**src/rtl/spi_master.sv**
```systemverilog
// SPI master, CPOL=0: shifts a 32-bit word out MSB-first on sdo and captures sdi on each rising sck.
// Start-to-done latency is 65*CLKDIV clk cycles. Start is ignored while busy, and no backpressure is applied.
module spi_master #(
  parameter int CLKDIV    = 4,
  parameter bit FRAME_RST = 1'b1
) (
  input  logic        clk,
  input  logic        reset_b,
  input  logic        start,
  input  logic [31:0] d,
  input  logic        sdi,
  output logic        sck,
  output logic        sdo,
  output logic        spi_rst,
  output logic        busy,
  output logic        done,
  output logic [31:0] q
);

  typedef enum logic [2:0] {S_IDLE, S_SETUP, S_HIGH, S_LOW, S_FIN} state_t;

  localparam logic [7:0] LAST    = 8'(CLKDIV - 1);
  localparam logic [7:0] PRELAST = 8'(CLKDIV - 2);

  state_t      r_state;
  logic [7:0]  r_cnt;
  logic [4:0]  r_bit;
  logic [31:0] r_tx;
  logic [31:0] r_rx;
  logic [31:0] r_q;
  logic        r_sck;
  logic        r_sdo;
  logic        r_spi_rst;
  logic        r_busy;
  logic        r_done;

  assign sck     = r_sck;
  assign sdo     = r_sdo;
  assign spi_rst = r_spi_rst;
  assign busy    = r_busy;
  assign done    = r_done;
  assign q       = r_q;

  always_ff @(posedge clk or negedge reset_b) begin
    if (!reset_b) begin
      r_state   <= S_IDLE;
      r_cnt     <= '0;
      r_bit     <= '0;
      r_tx      <= '0;
      r_rx      <= '0;
      r_q       <= '0;
      r_sck     <= 1'b0;
      r_sdo     <= 1'b0;
      r_spi_rst <= 1'b0;
      r_busy    <= 1'b0;
      r_done    <= 1'b0;
    end else begin
      r_done <= 1'b0;
      case (r_state)
        S_IDLE: begin
          if (start) begin
            r_tx      <= d;
            r_sdo     <= d[31];
            r_busy    <= 1'b1;
            r_sck     <= 1'b0;
            r_spi_rst <= FRAME_RST;
            r_cnt     <= '0;
            r_bit     <= '0;
            r_state   <= S_SETUP;
          end
        end
        S_SETUP: begin
          // Release the slave resync one clk ahead of the first rising sck
          if (r_cnt == PRELAST) r_spi_rst <= 1'b0;
          if (r_cnt == LAST) begin
            r_cnt   <= '0;
            r_sck   <= 1'b1;
            r_rx    <= {r_rx[30:0], sdi};
            r_state <= S_HIGH;
          end else begin
            r_cnt <= r_cnt + 8'd1;
          end
        end
        S_HIGH: begin
          if (r_cnt == LAST) begin
            r_cnt   <= '0;
            r_sck   <= 1'b0;
            r_state <= S_LOW;
          end else begin
            r_cnt <= r_cnt + 8'd1;
          end
        end
        S_LOW: begin
          // sdo moves one clk after falling sck so the slave sees stable data
          if (r_cnt == 8'd0) begin
            r_sdo <= r_tx[30];
            r_tx  <= {r_tx[30:0], 1'b0};
          end
          // Last half period: FIN is its final clk, keeping latency at 65*CLKDIV
          if (r_bit == 5'd31 && r_cnt == PRELAST) begin
            r_cnt   <= '0;
            r_bit   <= '0;
            r_state <= S_FIN;
          end else if (r_cnt == LAST) begin
            r_cnt   <= '0;
            r_bit   <= r_bit + 5'd1;
            r_sck   <= 1'b1;
            r_rx    <= {r_rx[30:0], sdi};
            r_state <= S_HIGH;
          end else begin
            r_cnt <= r_cnt + 8'd1;
          end
        end
        S_FIN: begin
          r_q     <= r_rx;
          r_done  <= 1'b1;
          r_busy  <= 1'b0;
          r_state <= S_IDLE;
        end
        default: r_state <= S_IDLE;
      endcase
    end
  end

endmodule

```
**config.mk**
```make
export PLATFORM = ihp-sg13g2
export DESIGN_NAME = spi_master
export DESIGN_NICKNAME = d
export VERILOG_FILES = /design/src/rtl/spi_master.sv
export SDC_FILE = /design/constraint.sdc
export NUM_CORES = 1
export LEC_CHECK = 0
export BUFFER_PORTS_ARGS = -buffer_cell sg13g2_buf_2
export CAP_MARGIN = 20
export CELL_PAD_IN_SITES_DETAIL_PLACEMENT = 0
export CELL_PAD_IN_SITES_GLOBAL_PLACEMENT = 2
export CORE_ASPECT_RATIO = 1.5
export CORE_MARGIN = 18
export CORE_UTILIZATION = 42
export CTS_CLUSTER_SIZE = 8
export DETAILED_ROUTE_END_ITERATION = 8
export GPL_TIMING_DRIVEN = 0
export PLACE_DENSITY = 0.9
export SYNTH_ARGS = -nofsm -noshare
export SYNTH_HDL_FRONTEND = slang
export SYNTH_SLANG_ARGS = --single-unit
```
**constraint.sdc**
```tcl
create_clock -name clk -period 1.7 [get_ports clk]
set_input_delay 0.17 -clock clk [delete_from_list [all_inputs] [get_ports clk]]
set_output_delay 0.17 -clock clk [all_outputs]
set_load 0.01 [all_outputs]
```
======== Yosys cells after proc, flatten, opt, wreduce, memory -nomap -nowiden ========
Cells that the tools add are included.
word-level totals
  register bits after elaboration ......... 116
  bits in latches ......................... 0
  memory bits (writable) .................. 0
  bits in read-only memories .............. 0
  input port bits ......................... 36
  output and inout port bits .............. 37
  word-level logic and storage cells ...... 76
  memories ................................ 0
operators by class
  add/subtract/negate cells ............... 2
  $mul .................................... 0
  divide/modulo/power cells ............... 0
  $lt $le $gt $ge ......................... 0
  equal/unequal tests ..................... 13
  shift operators ......................... 0
  mux-type cells .......................... 32
  bitwise logic cells ..................... 0
  reductions and logical operators ........ 18
operator list
  cell                                                                    number
  32-bit two-way mux                                                      2
  32-bit one-hot mux with 2 select lines                                  1
  31-bit two-way mux                                                      2
  31-bit one-hot mux with 2 select lines                                  1
  8-bit two-way mux                                                       3
  8-bit one-hot mux with 3 select lines                                   1
  8-bit by 2-bit equality test with 1-bit output (second input constant)  2
  5-bit two-way mux                                                       3
  3-bit two-way mux                                                       4
  3-bit one-hot mux with 4 select lines                                   1
  2-bit != test (second input constant)                                   5
  5-bit one-hot mux with 2 select lines                                   1
  1-bit two-way mux                                                       9
  3-bit AND reduction                                                     3
  8-bit by 1-bit adder with 8-bit output (second input constant)          1
  8-bit zero test                                                         1
  2-bit AND reduction                                                     4
  2-bit nonzero test                                                      4
  3-bit by 2-bit equality test with 1-bit output (second input constant)  2
  1-bit one-hot mux with 2 select lines                                   3
  5-bit by 1-bit adder with 5-bit output (second input constant)          1
  5-bit equality test (second input constant)                             1
  1-bit one-hot mux with 4 select lines                                   1
  4-bit AND reduction                                                     1
  other kinds (8)                                                         8

======== Logic depth before layout (Yosys ltp) ========
Gate-level depths: netlist of run 1.
  depth in word-level cells ............... 4
  gate-level depth with buffers ........... 7
  depth with buffers taken out ............ 4

======== Least setup slack after synthesis of run 1 ========
Ideal clock, no wire load.
  path type ............................... register -> register
  start point ............................. register r_cnt[5]
  end point ............................... register r_rx[10]
  arrival time ............................ 1.211 ns
  data required time ...................... 1.578 ns
  setup slack ............................. 0.367 ns
  stages on the path, launching flop included .. 7
  buffers on the path ..................... 2
  period minus slack after synthesis ...... 1.333 ns
  cells stage by stage .................... dfrbpq_1 -> buf_16 -> nor4_2 -> nand2_2 -> nor4_2 -> buf_8 -> mux2_1
between the ends
  cells in the longest elaborated chain, start to end .. 4
  elaborated cells on any way between the ends .. 8
  classes of those cells .................. eq/ne (3); mux (3); reduce/logical (2)
RTL lines
  what                                                                                  RTL line      RTL
  start, declared                                                                       26            logic [7:0] r_cnt;
  start signal, assigned                                                                81            r_cnt <= r_cnt + 8'd1;
  start signal, assigned                                                                90            r_cnt <= r_cnt + 8'd1;
  start signal, assigned                                                                111           r_cnt <= r_cnt + 8'd1;
  8-bit by 2-bit equality test with 1-bit output, on equally long branches              75, 104, 100
  32-bit two-way mux / 1-bit logical AND (equally long branches)                        -
  32-bit two-way mux / 2-bit != test (equally long branches)                            -
  32-bit one-hot mux with 2 select lines / 2-bit AND reduction (equally long branches)  -
  end signal, assigned                                                                  78            r_rx <= {r_rx[30:0], sdi};
  end signal, assigned                                                                  108           r_rx <= {r_rx[30:0], sdi};
  end, declared                                                                         29            logic [31:0] r_rx;
Several ways; a longest one is shown, not always the timed one. The select of a mux whose other input is x is not followed.
A chain may end at the register's enable or synchronous reset.

======== Worst setup path in the final report of run 1 ========
  start point ............................. register r_cnt[4]
  end point ............................... register r_rx[18]
The elaborated chain is that of the path after synthesis.

==> impl_metrics.sql, run 1 <==
INSERT INTO impl_metrics (metric_group, metric, value, unit) VALUES
('status', 'run_status', 'complete, but fails checks', ''),
('status', 'failed_checks', 'max-fanout violations', ''),
('cts', 'clk_transition_reported_paths', '20', 'ps'),
('floorplanning', 'num_io_pins', '73', ''),
('pwr', 'pwr-share-clk', '0.355', ''),
('pwr', 'power_switching', '2.31', 'mW'),
('synth', 'yosys.cell_count.top_type', 'sg13g2_mux2_1', ''),
('setup_path', 'worst_setup_path_startpoint', 'r_cnt[4]', ''),
('global_routing', 'vias_in_the_first_global_route', '3910', ''),
('setup_path', 'timing.critical_path.slowest_stage_cell', 'sg13g2_dfrbpq_1', ''),
('pwr', 'vdd.ir_drop.worst', '13900', 'uV'),
('min_path', 'hp-class', 'input pin to flip-flop', ''),
('drt', 'drtIter0Drc', '138', ''),
('cts', 'clk-insertion-delay-late', '360', 'ps'),
('cts', 'tritoncts', 'built', ''),
('finish', 'antenna-diode-count', '0', ''),
('floorplanning', 'placementRows', '48', ''),
('setup_path', 'worstSetupPathDepth', '9', ''),
('cts', 'numCtsBuffers', '49', ''),
('pwr', 'portion_of_total_power_attributed_to_sequential_cells', '0.432', ''),
('setup_path', 'critical_path.top_delay_family', 'buffers and inverters', ''),
('synth', 'synth_area', '9610', 'um2'),
('drt', 'post_drt_wl_per_cell', '28.7', 'um'),
('drt', 'ant_nets', '0', ''),
('setup_path', 'max_stage_delay', '210', 'ps'),
('timing', 'maxSlewHeadroom', '0.903', ''),
('synth', 'yosysWarnings', '1', ''),
('setup_path', 'setup.worst_path.end', 'r_rx[18]', ''),
('global_routing', 'grt_first_pass_wirelength', '26700', 'um'),
('finish', 'post_route_cells_drive_above_1_share', '0.264', ''),
('timing', 'fmax_achieved', '0.626', 'GHz'),
('timing', 'report.final.setup_viol', '0', ''),
('drt', 'detail_route.vias_per_cell', '6.16', ''),
('drt', 'routed-via-count', '3596', ''),
('timing', 'tightest_slew', '244', 'ps'),
('global_routing', 'number_of_antenna_violations_at_the_first_check_in_global_routing', '0', ''),
('pwr', 'power.combinational.fraction', '0.212', ''),
('global_routing', 'grt_overflow_total', '0', ''),
('synth', 'ys_ff_latch', '116', ''),
('setup_path', 'crit_path_end_kind', 'flip-flop', ''),
('pwr', 'power_density', '898', 'nW/um2'),
('synth', 'synth_compound_gate_area_share', '0.0313', ''),
('synth', 'post_synth.cell_area_avg', '24.0', 'um2'),
('timing', 'finalHoldViolations', '0', ''),
('synth', 'share_of_cell_area_taken_by_muxes_after_synthesis', '0.246', ''),
('drt', 'drt_first_pass_iters', '4', ''),
('finish', 'syn_to_final_growth', '27.5', '%'),
('pwr', 'sw_frac_of_total', '0.210', ''),
('timing', 'timing.final.crit_period', '1600', 'ps'),
('floorplanning', 'die_h', '221', 'um'),
('synth', 'postSynthNetCount', '437', ''),
('timing', 'finalHoldWorstSlack', '36.4', 'ps'),
('floorplanning', 'initial_utilization', '0.431', ''),
('setup_path', 'startpoint_type', 'flip-flop', ''),
('synth', 'largest_family_of_logic_cells_by_synthesized_area', 'multiplexers', ''),
('timing', 'final.period_utilization', '0.939', ''),
('drt', 'detail_route.wirelength.metal2', '9400', 'um'),
('pwr', 'internal_power', '8.69', 'mW'),
('synth', 'list_of_most_frequent_post_synthesis_cells', '128 x sg13g2_mux2_1, 116 x sg13g2_dfrbpq_1, 22 x sg13g2_buf_1', ''),
('synth', 'ys.flop_type', 'sg13g2_dfrbpq_1', ''),
('timing', 'final_slew_viol_count', '0', ''),
('cts', 'cts-root-to-sink-buffers', '3', ''),
('drt', 'route.metal4.wl', '256', 'um'),
('synth', 'synth_seq_area_share', '0.591', ''),
('synth', 'post_synth_and_or_nand_nor_area_fraction', '0.0810', ''),
('synth', 'synth_top_area_cell', 'sg13g2_dfrbpq_1', ''),
('place', 'post-dp-hpwl', '12100', 'um'),
('global_routing', 'grt_start_max_net_pins', '17', ''),
('cts', 'buffer_type_at_the_clock_tree_root', 'sg13g2_buf_8', ''),
('timing', 'fanout_violations', '1', ''),
('setup_path', 'path_max_fanout', '8', '');
## final cells by class
type | count | area [um2] | area share
inverter | 13 | 70.8 | 0.00577
multi-input combinational | 239 | 3460 | 0.282
timing repair buffer | 123 | 1080 | 0.0878
clock buffer | 49 | 1500 | 0.123
sequential | 116 | 5680 | 0.464
buffer | 32 | 397 | 0.0324
clock inverter | 12 | 65.3 | 0.00533
## state kept, by name, summed over array words and instances, names as in the netlist
register and count:
busy 1, done 1, q 32, r_bit 5, r_cnt 8, r_rx 32, r_state 3, r_tx 31
sck 1, sdo 1, spi_rst 1
## logic make-up after synthesis
group | count (synthesis)
muxes | 130
DFF | 116
and+or+nand+nor | 78
buffers and inverters | 46
AOI/OAI and AO/OA | 30
xor gates and xnor gates | 1
## worst min-delay path by stage
stage          startpoint      end  slack, ps  cells after the start
2_1_floorplan     reset_b     busy        270                      0
3_3_place_gp         busy     busy        280                      2
3_5_place_dp         busy     busy        280                      2
4_1_cts             start     busy         30                      3
5_1_grt              d[0]  r_tx[0]         20                      3
6_report            start     busy         40                      3
## layer usage
metal | up-vias | GRT usage | part of all wire
Metal1 | 1886 | - | -
Metal2 | 1669 | 0.178 | 0.56
Metal3 | 41 | 0.0998 | 0.42
Metal4 | 0 | 0 | 0.015
Metal5 | - | 0 | 0
## cell usage in the layout (no fill, tap or decap), types with 11 or more instances in the layout
cell type          n
sg13g2_buf_2      87
sg13g2_buf_1      58
sg13g2_o21ai_1    16
sg13g2_mux2_1    128
sg13g2_nor2_1     14
sg13g2_nand2_1    11
sg13g2_buf_16     18
sg13g2_buf_8      39
sg13g2_dfrbpq_1  116
sg13g2_inv_1      25
## worst register-to-register path: cells and delay by family (launching register included)
family | cells | stage delay, ps
and+or+nand+nor | 3 | 510
DFF | 1 | 210
muxes | 1 | 190
buffers and inverters | 5 | 570
## timing repair
item	CTS	global route
endpoints found under the setup margin	54	61
pin swaps	1	2
hold endpoints to repair	1	0
setup buffers	1	9
resized for setup	7	5
hold buffers	1	0
## power groups by stage
stage / registers [mW] / clock network [mW] / logic, mW
global route: 4.81 / 4.09 / 2.55
finish: 4.76 / 3.91 / 2.34
CTS: 4.76 / 3.94 / 2.27
floorplan: 4.72 / 0 / 1.75
detailed placement: 4.78 / 0 / 2.22
global placement: 4.77 / 0 / 2.09
## through the flow
step	utilization	power (mW)	cell area [um2]	instances	setup WS, ps
2_1_floorplan	-	6.48	9610	401	367
3_3_place_gp	0.461	6.87	10300	473	-136
6_report	0.550	11.0	12300	584	103
3_5_place_dp	0.474	7.00	10600	513	-309
5_1_grt	0.550	11.4	12300	584	-4.32
4_1_cts	0.546	11.0	12200	576	48.4
No activity file was read; power rests on OpenSTA's default activity.
==> inputs of run 2 (changes only) <==
--- a/config.mk
+++ b/config.mk
@@ -16,6 +16,7 @@
 export DETAILED_ROUTE_END_ITERATION = 8
 export GPL_TIMING_DRIVEN = 0
 export PLACE_DENSITY = 0.9
+export REMOVE_ABC_BUFFERS = 1
 export SYNTH_ARGS = -nofsm -noshare
 export SYNTH_HDL_FRONTEND = slang
 export SYNTH_SLANG_ARGS = --single-unit
==> impl_metrics.sql, run 2 (synthesis results as in run 1) <==
INSERT INTO impl_metrics (metric_group, metric, value, unit) VALUES
('floorplanning', 'placementRows', '48', ''),
('cts', 'tritoncts', 'built', ''),
('pwr', 'power.combinational.fraction', '0.187', ''),
('drt', 'detail_route.wirelength.metal2', '9510', 'um'),
('drt', 'detail_route.vias_per_cell', '6.19', ''),
('status', 'failed_checks', 'max-fanout violations', ''),
('place', 'post-dp-hpwl', '11600', 'um'),
('drt', 'routed_wl', '16100', 'um'),
('floorplanning', 'initial_utilization', '0.431', ''),
('global_routing', 'number_of_antenna_violations_at_the_first_check_in_global_routing', '0', ''),
('finish', 'final_net_count', '583', ''),
('place', 'preCtsSetupSlack', '-261', 'ps'),
('pwr', 'internal_power', '8.45', 'mW'),
('floorplanning', 'dieArea', '35300', 'um2'),
('setup_path', 'crit_path_end_kind', 'flip-flop', ''),
('timing', 'finalSetupTns', '0', 'ps'),
('cts', 'buffer_type_at_the_clock_tree_root', 'sg13g2_buf_8', ''),
('place', 'placement.cell_area', '10300', 'um2'),
('pwr', 'vdd.ir_drop.worst', '13700', 'uV'),
('drt', 'drtIter0Drc', '189', ''),
('finish', 'register_area', '5680', 'um2'),
('timing', 'tightest_slew', '309', 'ps'),
('drt', 'remaining_routing_drc_violations', '0', ''),
('floorplanning', 'placeableCoreArea', '22300', 'um2'),
('flow_run', 'maxCapViolations', '0', ''),
('finish', 'total_area_of_multi_input_combinational_cells', '3460', 'um2'),
('setup_path', 'path_max_fanout', '8', ''),
('place', 'dp_cells', '494', ''),
('place', 'gp_congestion', '0.490', ''),
('min_path', 'hp-class', 'input pin to flip-flop', ''),
('global_routing', 'grt_start_max_net_pins', '17', ''),
('setup_path', 'cp_data_required_time', '1950', 'ps'),
('drt', 'drt_first_pass_iters', '4', ''),
('global_routing', 'grt_first_pass_wirelength', '25600', 'um'),
('cts', 'clk-insertion-delay-late', '360', 'ps'),
('setup_path', 'cp.arrival', '1860', 'ps'),
('pwr', 'portion_of_total_power_attributed_to_sequential_cells', '0.448', ''),
('cts', 'numCtsBuffers', '49', ''),
('finish', 'stdcell_area', '11900', 'um2'),
('pwr', 'sw_frac_of_total', '0.208', ''),
('status', 'run_status', 'complete, but fails checks', ''),
('floorplanning', 'die_h', '221', 'um'),
('cts', 'cts.sinks', '116', ''),
('timing', 'finalWorstSetupSlack', '83.6', 'ps'),
('drt', 'post_drt_wl_per_cell', '28.9', 'um'),
('floorplanning', 'chipWidth', '160', 'um'),
('finish', 'most-common-layout-cells', '128 x sg13g2_mux2_1, 116 x sg13g2_dfrbpq_1, 79 x sg13g2_buf_2', ''),
('timing', 'timing.final.crit_period', '1620', 'ps'),
('finish', 'syn_to_final_growth', '23.6', '%'),
('floorplanning', 'tap-cell-count', '0', ''),
('drt', 'ant_nets', '0', ''),
('timing', 'finalHoldViolations', '0', ''),
('timing', 'maxSlewHeadroom', '0.877', ''),
('cts', 'cts-root-to-sink-buffers', '3', ''),
('global_routing', 'vias_in_the_first_global_route', '3818', ''),
('pwr', 'power.total', '10.7', 'mW'),
('pwr', 'pwr-share-clk', '0.365', ''),
('setup_path', 'startpoint_type', 'flip-flop', ''),
('timing', 'fmax_achieved', '0.619', 'GHz'),
('finish', 'antenna-diode-count', '0', ''),
('finish', 'post_route_cells_drive_above_1_share', '0.250', ''),
('drt', 'routed-via-count', '3446', ''),
('timing', 'final.period_utilization', '0.951', ''),
('setup_path', 'crit_type', 'flip-flop to flip-flop', ''),
('timing', 'fanout_violations', '1', ''),
('pwr', 'cellLeakagePower', '748', 'nW'),
('cts', 'clk_transition_reported_paths', '20', 'ps'),
('pwr', 'power_density', '898', 'nW/um2'),
('drt', 'top_layer', 'Metal4', ''),
('floorplanning', 'num_io_pins', '73', ''),
('global_routing', 'grt_overflow_total', '0', ''),
('drt', 'metal3_length', '6370', 'um'),
('drt', 'route.metal4.wl', '183', 'um'),
('timing', 'rsz0062_at_grt', 'false', ''),
('place', 'port_buffers', '72', ''),
('global_routing', 'total_grt_usage', '0.0641', ''),
('finish', 'layout_commonest_cell', 'sg13g2_mux2_1', ''),
('timing', 'post_route_clock_skew', '8.15', 'ps'),
('cts', 'cts.htree.levels', '5', ''),
('timing', 'report.final.setup_viol', '0', ''),
('pwr', 'power_switching', '2.22', 'mW'),
('finish', 'fill_cells', '1172', ''),
('finish', 'fin_cells', '557', ''),
('timing', 'final_slew_viol_count', '0', '');
run 2: cell count changes in the layout (fill, tap and decap cells not counted), sizes merged:
| cell | change |
|---|---|
| buf | -27 |
run 2: power groups by stage:
stage	Clock (mW)	Sequential (mW)	Combinational, mW
CTS	3.94	4.78	2.01
finish	3.89	4.78	2.00
detailed placement	0	4.81	1.95
global placement	0	4.88	1.83
floorplan	0	4.80	1.55
global route	4.10	4.83	2.19
run 2: final cells by class:
cell class	count	share of cell area
multi-input cells	239	0.291
inverters	13	0.00596
clock buffers	49	0.127
repair buffers	128	0.0928
clock inverters	12	0.00550
flip-flops and latches	116	0.478
run 2: repair_timing:
action	4_1_cts	5_1_grt
hold buffers	1	0
resized for setup	13	0
endpoints found under the setup margin	44	43
setup buffers	0	2
endpoints found under the hold margin	1	0
gates cloned	0	0
pin swaps	0	1
run 2: worst max-delay path, cell delays in order (launching register included):
cell,delay [ps]
sg13g2_dfrbpq_1,200
sg13g2_buf_1,190
sg13g2_inv_1,150
sg13g2_nor4_2,180
sg13g2_buf_1,200
sg13g2_buf_2,200
sg13g2_buf_2,180
sg13g2_mux2_2,200
run 2: metal layers:
layer   global-route usage  vias to the layer above
Metal5                   0                        -
Metal2               0.175                     1587
Metal4            0.000520                        0
Metal3              0.0915                       30
Metal1                   -                     1829
run 2: through the flow:
step                hold WS (ps)   util
floorplan                    267      -
global placement             277  0.442
detailed placement           279  0.460
CTS                         20.0  0.533
global route               0.787  0.533
finish                      33.7  0.533
run 2: final timing paths:
check / cells past startpoint / slack, ps / start / end
setup / recovery: 7 / 80 / r_state[0] / r_rx[31]
hold / removal: 3 / 30 / start / busy
setup reg to reg: 7 / 80 / r_state[0] / r_rx[31]
hold reg to reg: 2 / 290 / busy / busy
max in group asynchronous: 7 / 550 / reset_b / q[30]
min in group asynchronous: 3 / 280 / reset_b / r_tx[26]
==> inputs of run 3 (changes only) <==
--- a/config.mk
+++ b/config.mk
@@ -11,11 +11,11 @@
 export CELL_PAD_IN_SITES_GLOBAL_PLACEMENT = 2
 export CORE_ASPECT_RATIO = 1.5
 export CORE_MARGIN = 18
-export CORE_UTILIZATION = 42
+export CORE_UTILIZATION = 38
 export CTS_CLUSTER_SIZE = 8
 export DETAILED_ROUTE_END_ITERATION = 8
 export GPL_TIMING_DRIVEN = 0
-export PLACE_DENSITY = 0.9
+export PLACE_DENSITY = 0.87
 export REMOVE_ABC_BUFFERS = 1
 export SYNTH_ARGS = -nofsm -noshare
 export SYNTH_HDL_FRONTEND = slang
==> constraint.sdc (replaced) <==
create_clock -name clk -period 1.3 [get_ports clk]
set_input_delay 0.13 -clock clk [delete_from_list [all_inputs] [get_ports clk]]
set_output_delay 0.13 -clock clk [all_outputs]
set_load 0.01 [all_outputs]
==> impl_metrics.sql, run 3 (synthesis results as in run 1) <==
INSERT INTO impl_metrics (metric_group, metric, value, unit) VALUES
('setup_path', 'timing.critical_path.slowest_stage_cell', 'sg13g2_dfrbpq_1', ''),
('finish', 'layout_commonest_cell', 'sg13g2_mux2_1', ''),
('timing', 'report.final.setup_viol', '5', ''),
('timing', 'finalWorstSetupSlack', '-34.5', 'ps'),
('min_path', 'hp-class', 'input pin to flip-flop', ''),
('global_routing', 'grt_start_max_net_pins', '17', ''),
('pwr', 'power_density', '1170', 'nW/um2'),
('setup_path', 'r2r-start', 'r_cnt[2]', ''),
('place', 'placement.cell_area', '10300', 'um2'),
('finish', 'fin_cells', '594', ''),
('setup_path', 'timing.critical_path.mode_cell', 'sg13g2_buf_1', ''),
('timing', 'maxSlewHeadroom', '0.895', ''),
('timing', 'timing.final.crit_period', '1330', 'ps'),
('cts', 'cts-root-to-sink-buffers', '3', ''),
('setup_path', 'startpoint_type', 'flip-flop', ''),
('pwr', 'vdd.ir_drop.worst', '12500', 'uV'),
('finish', 'antenna-diode-count', '0', ''),
('setup_path', 'r2r_end', 'r_rx[9]', ''),
('min_path', 'worst_hold_path.num_cells', '3', ''),
('global_routing', 'grt_first_pass_wirelength', '26800', 'um'),
('place', 'post-dp-hpwl', '11800', 'um'),
('global_routing', 'vias_in_the_first_global_route', '3958', ''),
('status', 'run_status', 'complete, but fails checks', ''),
('floorplanning', 'initial_utilization', '0.385', ''),
('status', 'failed_checks', 'max-fanout violations, negative setup slack', ''),
('finish', 'fill_cells', '1313', ''),
('floorplanning', 'dieArea', '38300', 'um2'),
('drt', 'routed_wl', '17400', 'um'),
('floorplanning', 'chipWidth', '166', 'um'),
('floorplanning', 'tap-cell-count', '0', ''),
('drt', 'drt_first_pass_iters', '4', ''),
('timing', 'post_route_clock_skew', '28.4', 'ps'),
('cts', 'clk-insertion-delay-late', '370', 'ps'),
('setup_path', 'max_stage_delay', '240', 'ps'),
('cts', 'buffer_type_at_the_clock_tree_root', 'sg13g2_buf_8', ''),
('min_path', 'min_to', 'r_tx[21]', ''),
('finish', 'final_net_count', '620', ''),
('min_path', 'min_from', 'd[21]', ''),
('timing', 'final.period_utilization', '1.03', ''),
('floorplanning', 'placeableCoreArea', '25000', 'um2'),
('finish', 'most-common-layout-cells', '128 x sg13g2_mux2_1, 112 x sg13g2_dfrbpq_1, 80 x sg13g2_buf_2', ''),
('place', 'port_buffers', '72', ''),
('cts', 'tritoncts', 'built', ''),
('setup_path', 'cp_data_required_time', '1550', 'ps'),
('setup_path', 'worstRegToRegCells', '9', ''),
('timing', 'fmax_achieved', '0.749', 'GHz'),
('timing', 'final_slew_viol_count', '0', ''),
('timing', 'finalSetupTns', '-58.3', 'ps'),
('timing', 'fanout_violations', '1', ''),
('timing', 'finalHoldViolations', '0', ''),
('global_routing', 'grt_overflow_total', '0', ''),
('finish', 'stdcell_area', '12800', 'um2'),
('setup_path', 'cp.arrival', '1580', 'ps'),
('setup_path', 'crit_type', 'flip-flop to flip-flop', ''),
('finish', 'post_route_cells_drive_above_1_share', '0.296', ''),
('setup_path', 'path_max_fanout', '8', ''),
('global_routing', 'total_grt_usage', '0.0610', ''),
('cts', 'numCtsBuffers', '49', ''),
('drt', 'drtIter0Drc', '210', ''),
('timing', 'tightest_slew', '264', 'ps'),
('floorplanning', 'placementRows', '51', ''),
('setup_path', 'rrSetupSlack', '-30', 'ps'),
('finish', 'syn_to_final_growth', '32.6', '%'),
('setup_path', 'crit_path_end_kind', 'flip-flop', ''),
('global_routing', 'number_of_antenna_violations_at_the_first_check_in_global_routing', '0', ''),
('cts', 'clk_transition_reported_paths', '20', 'ps'),
('setup_path', 'crit_chain', 'nor4_2 > nand2_2 > buf_1 > nor4_2 > buf_4 > buf_1 > buf_1 > buf_1 > mux2_1', ''),
('cts', 'cts.htree.levels', '5', ''),
('flow_run', 'maxCapViolations', '0', ''),
('floorplanning', 'die_h', '231', 'um'),
('cts', 'cts.sinks', '116', ''),
('drt', 'ant_nets', '0', ''),
('floorplanning', 'num_io_pins', '73', ''),
('timing', 'rsz0062_at_grt', 'true', ''),
('drt', 'routed-via-count', '3658', ''),
('pwr', 'cellLeakagePower', '886', 'nW'),
('place', 'gp_congestion', '0.484', ''),
('timing', 'finalHoldWorstSlack', '55.2', 'ps'),
('drt', 'remaining_routing_drc_violations', '0', ''),
('drt', 'post_drt_wl_per_cell', '29.3', 'um'),
('place', 'dp_cells', '494', ''),
('drt', 'detail_route.vias_per_cell', '6.16', '');
==> run 3: changes by cell type in the layout (fill, tap and decap cells not counted), sizes merged <==
cell,change
buf,+35
dlygate4sd3,+2
==> run 3: where the power goes <==
part | switching [mW] | internal (mW) | total (mW)
logic | 1.40 | 2.15 | 3.55
registers | 0.323 | 5.94 | 6.27
clock network | 1.43 | 3.67 | 5.10
total | 3.15 | 11.8 | 14.9
==> run 3: how the worst max path moves through the flow <==
stage | start | to | slack [ps] | cells after the start
6_report | r_cnt[2] | r_rx[9] | -30 | 9
4_1_cts | r_cnt[2] | r_rx[15] | -3 | 7
3_3_place_gp | r_state[2] | r_tx[5] | -2000 | 4
2_1_floorplan | r_state[2] | r_tx[10] | -1220 | 4
3_5_place_dp | r_state[2] | r_tx[20] | -710 | 10
5_1_grt | r_cnt[4] | r_rx[9] | -110 | 10
==> run 3: stage by stage <==
step            util  power [mW]  setup WS (ps)
2_1_floorplan      -        8.26          -1220
3_3_place_gp   0.395        8.60          -2000
3_5_place_dp   0.410        8.86           -712
4_1_cts        0.489        14.4          -3.01
5_1_grt        0.510        15.5           -109
6_report       0.510        14.9          -34.5
==> run 3: cell type report <==
type,instances,area (um2),share of cell area
clock buffers,49,1500,0.118
clock inverters,12,65.3,0.00512
inverters,13,72.6,0.00569
multi-input cells,239,3500,0.275
flip-flops and latches,116,5690,0.446
repair buffers,165,1920,0.150
==> run 3: worst max-delay path, delay by kind of cell (launching register included) <==
family                 cells  cell delay, ps
buffers and inverters      5             440
DFF                        1             240
muxes                      1             160
and+or+nand+nor            3             390
==> run 3: routing by layer <==
metal | up-vias | global-route usage | routed length [um]
Metal1 | 1914 | - | -
Metal2 | 1665 | 0.165 | 9870
Metal3 | 79 | 0.0871 | 6970
Metal4 | 0 | 0.00153 | 561
Metal5 | - | 0 | 0
==> run 3: what timing repair did <==
item | CTS | global route
hold buffers | 3 | 0
endpoints found under the hold margin | 3 | 0
setup buffers | 17 | 24
resized for setup | 54 | 36
endpoints found under the setup margin | 100 | 88
pin swaps | 8 | 7
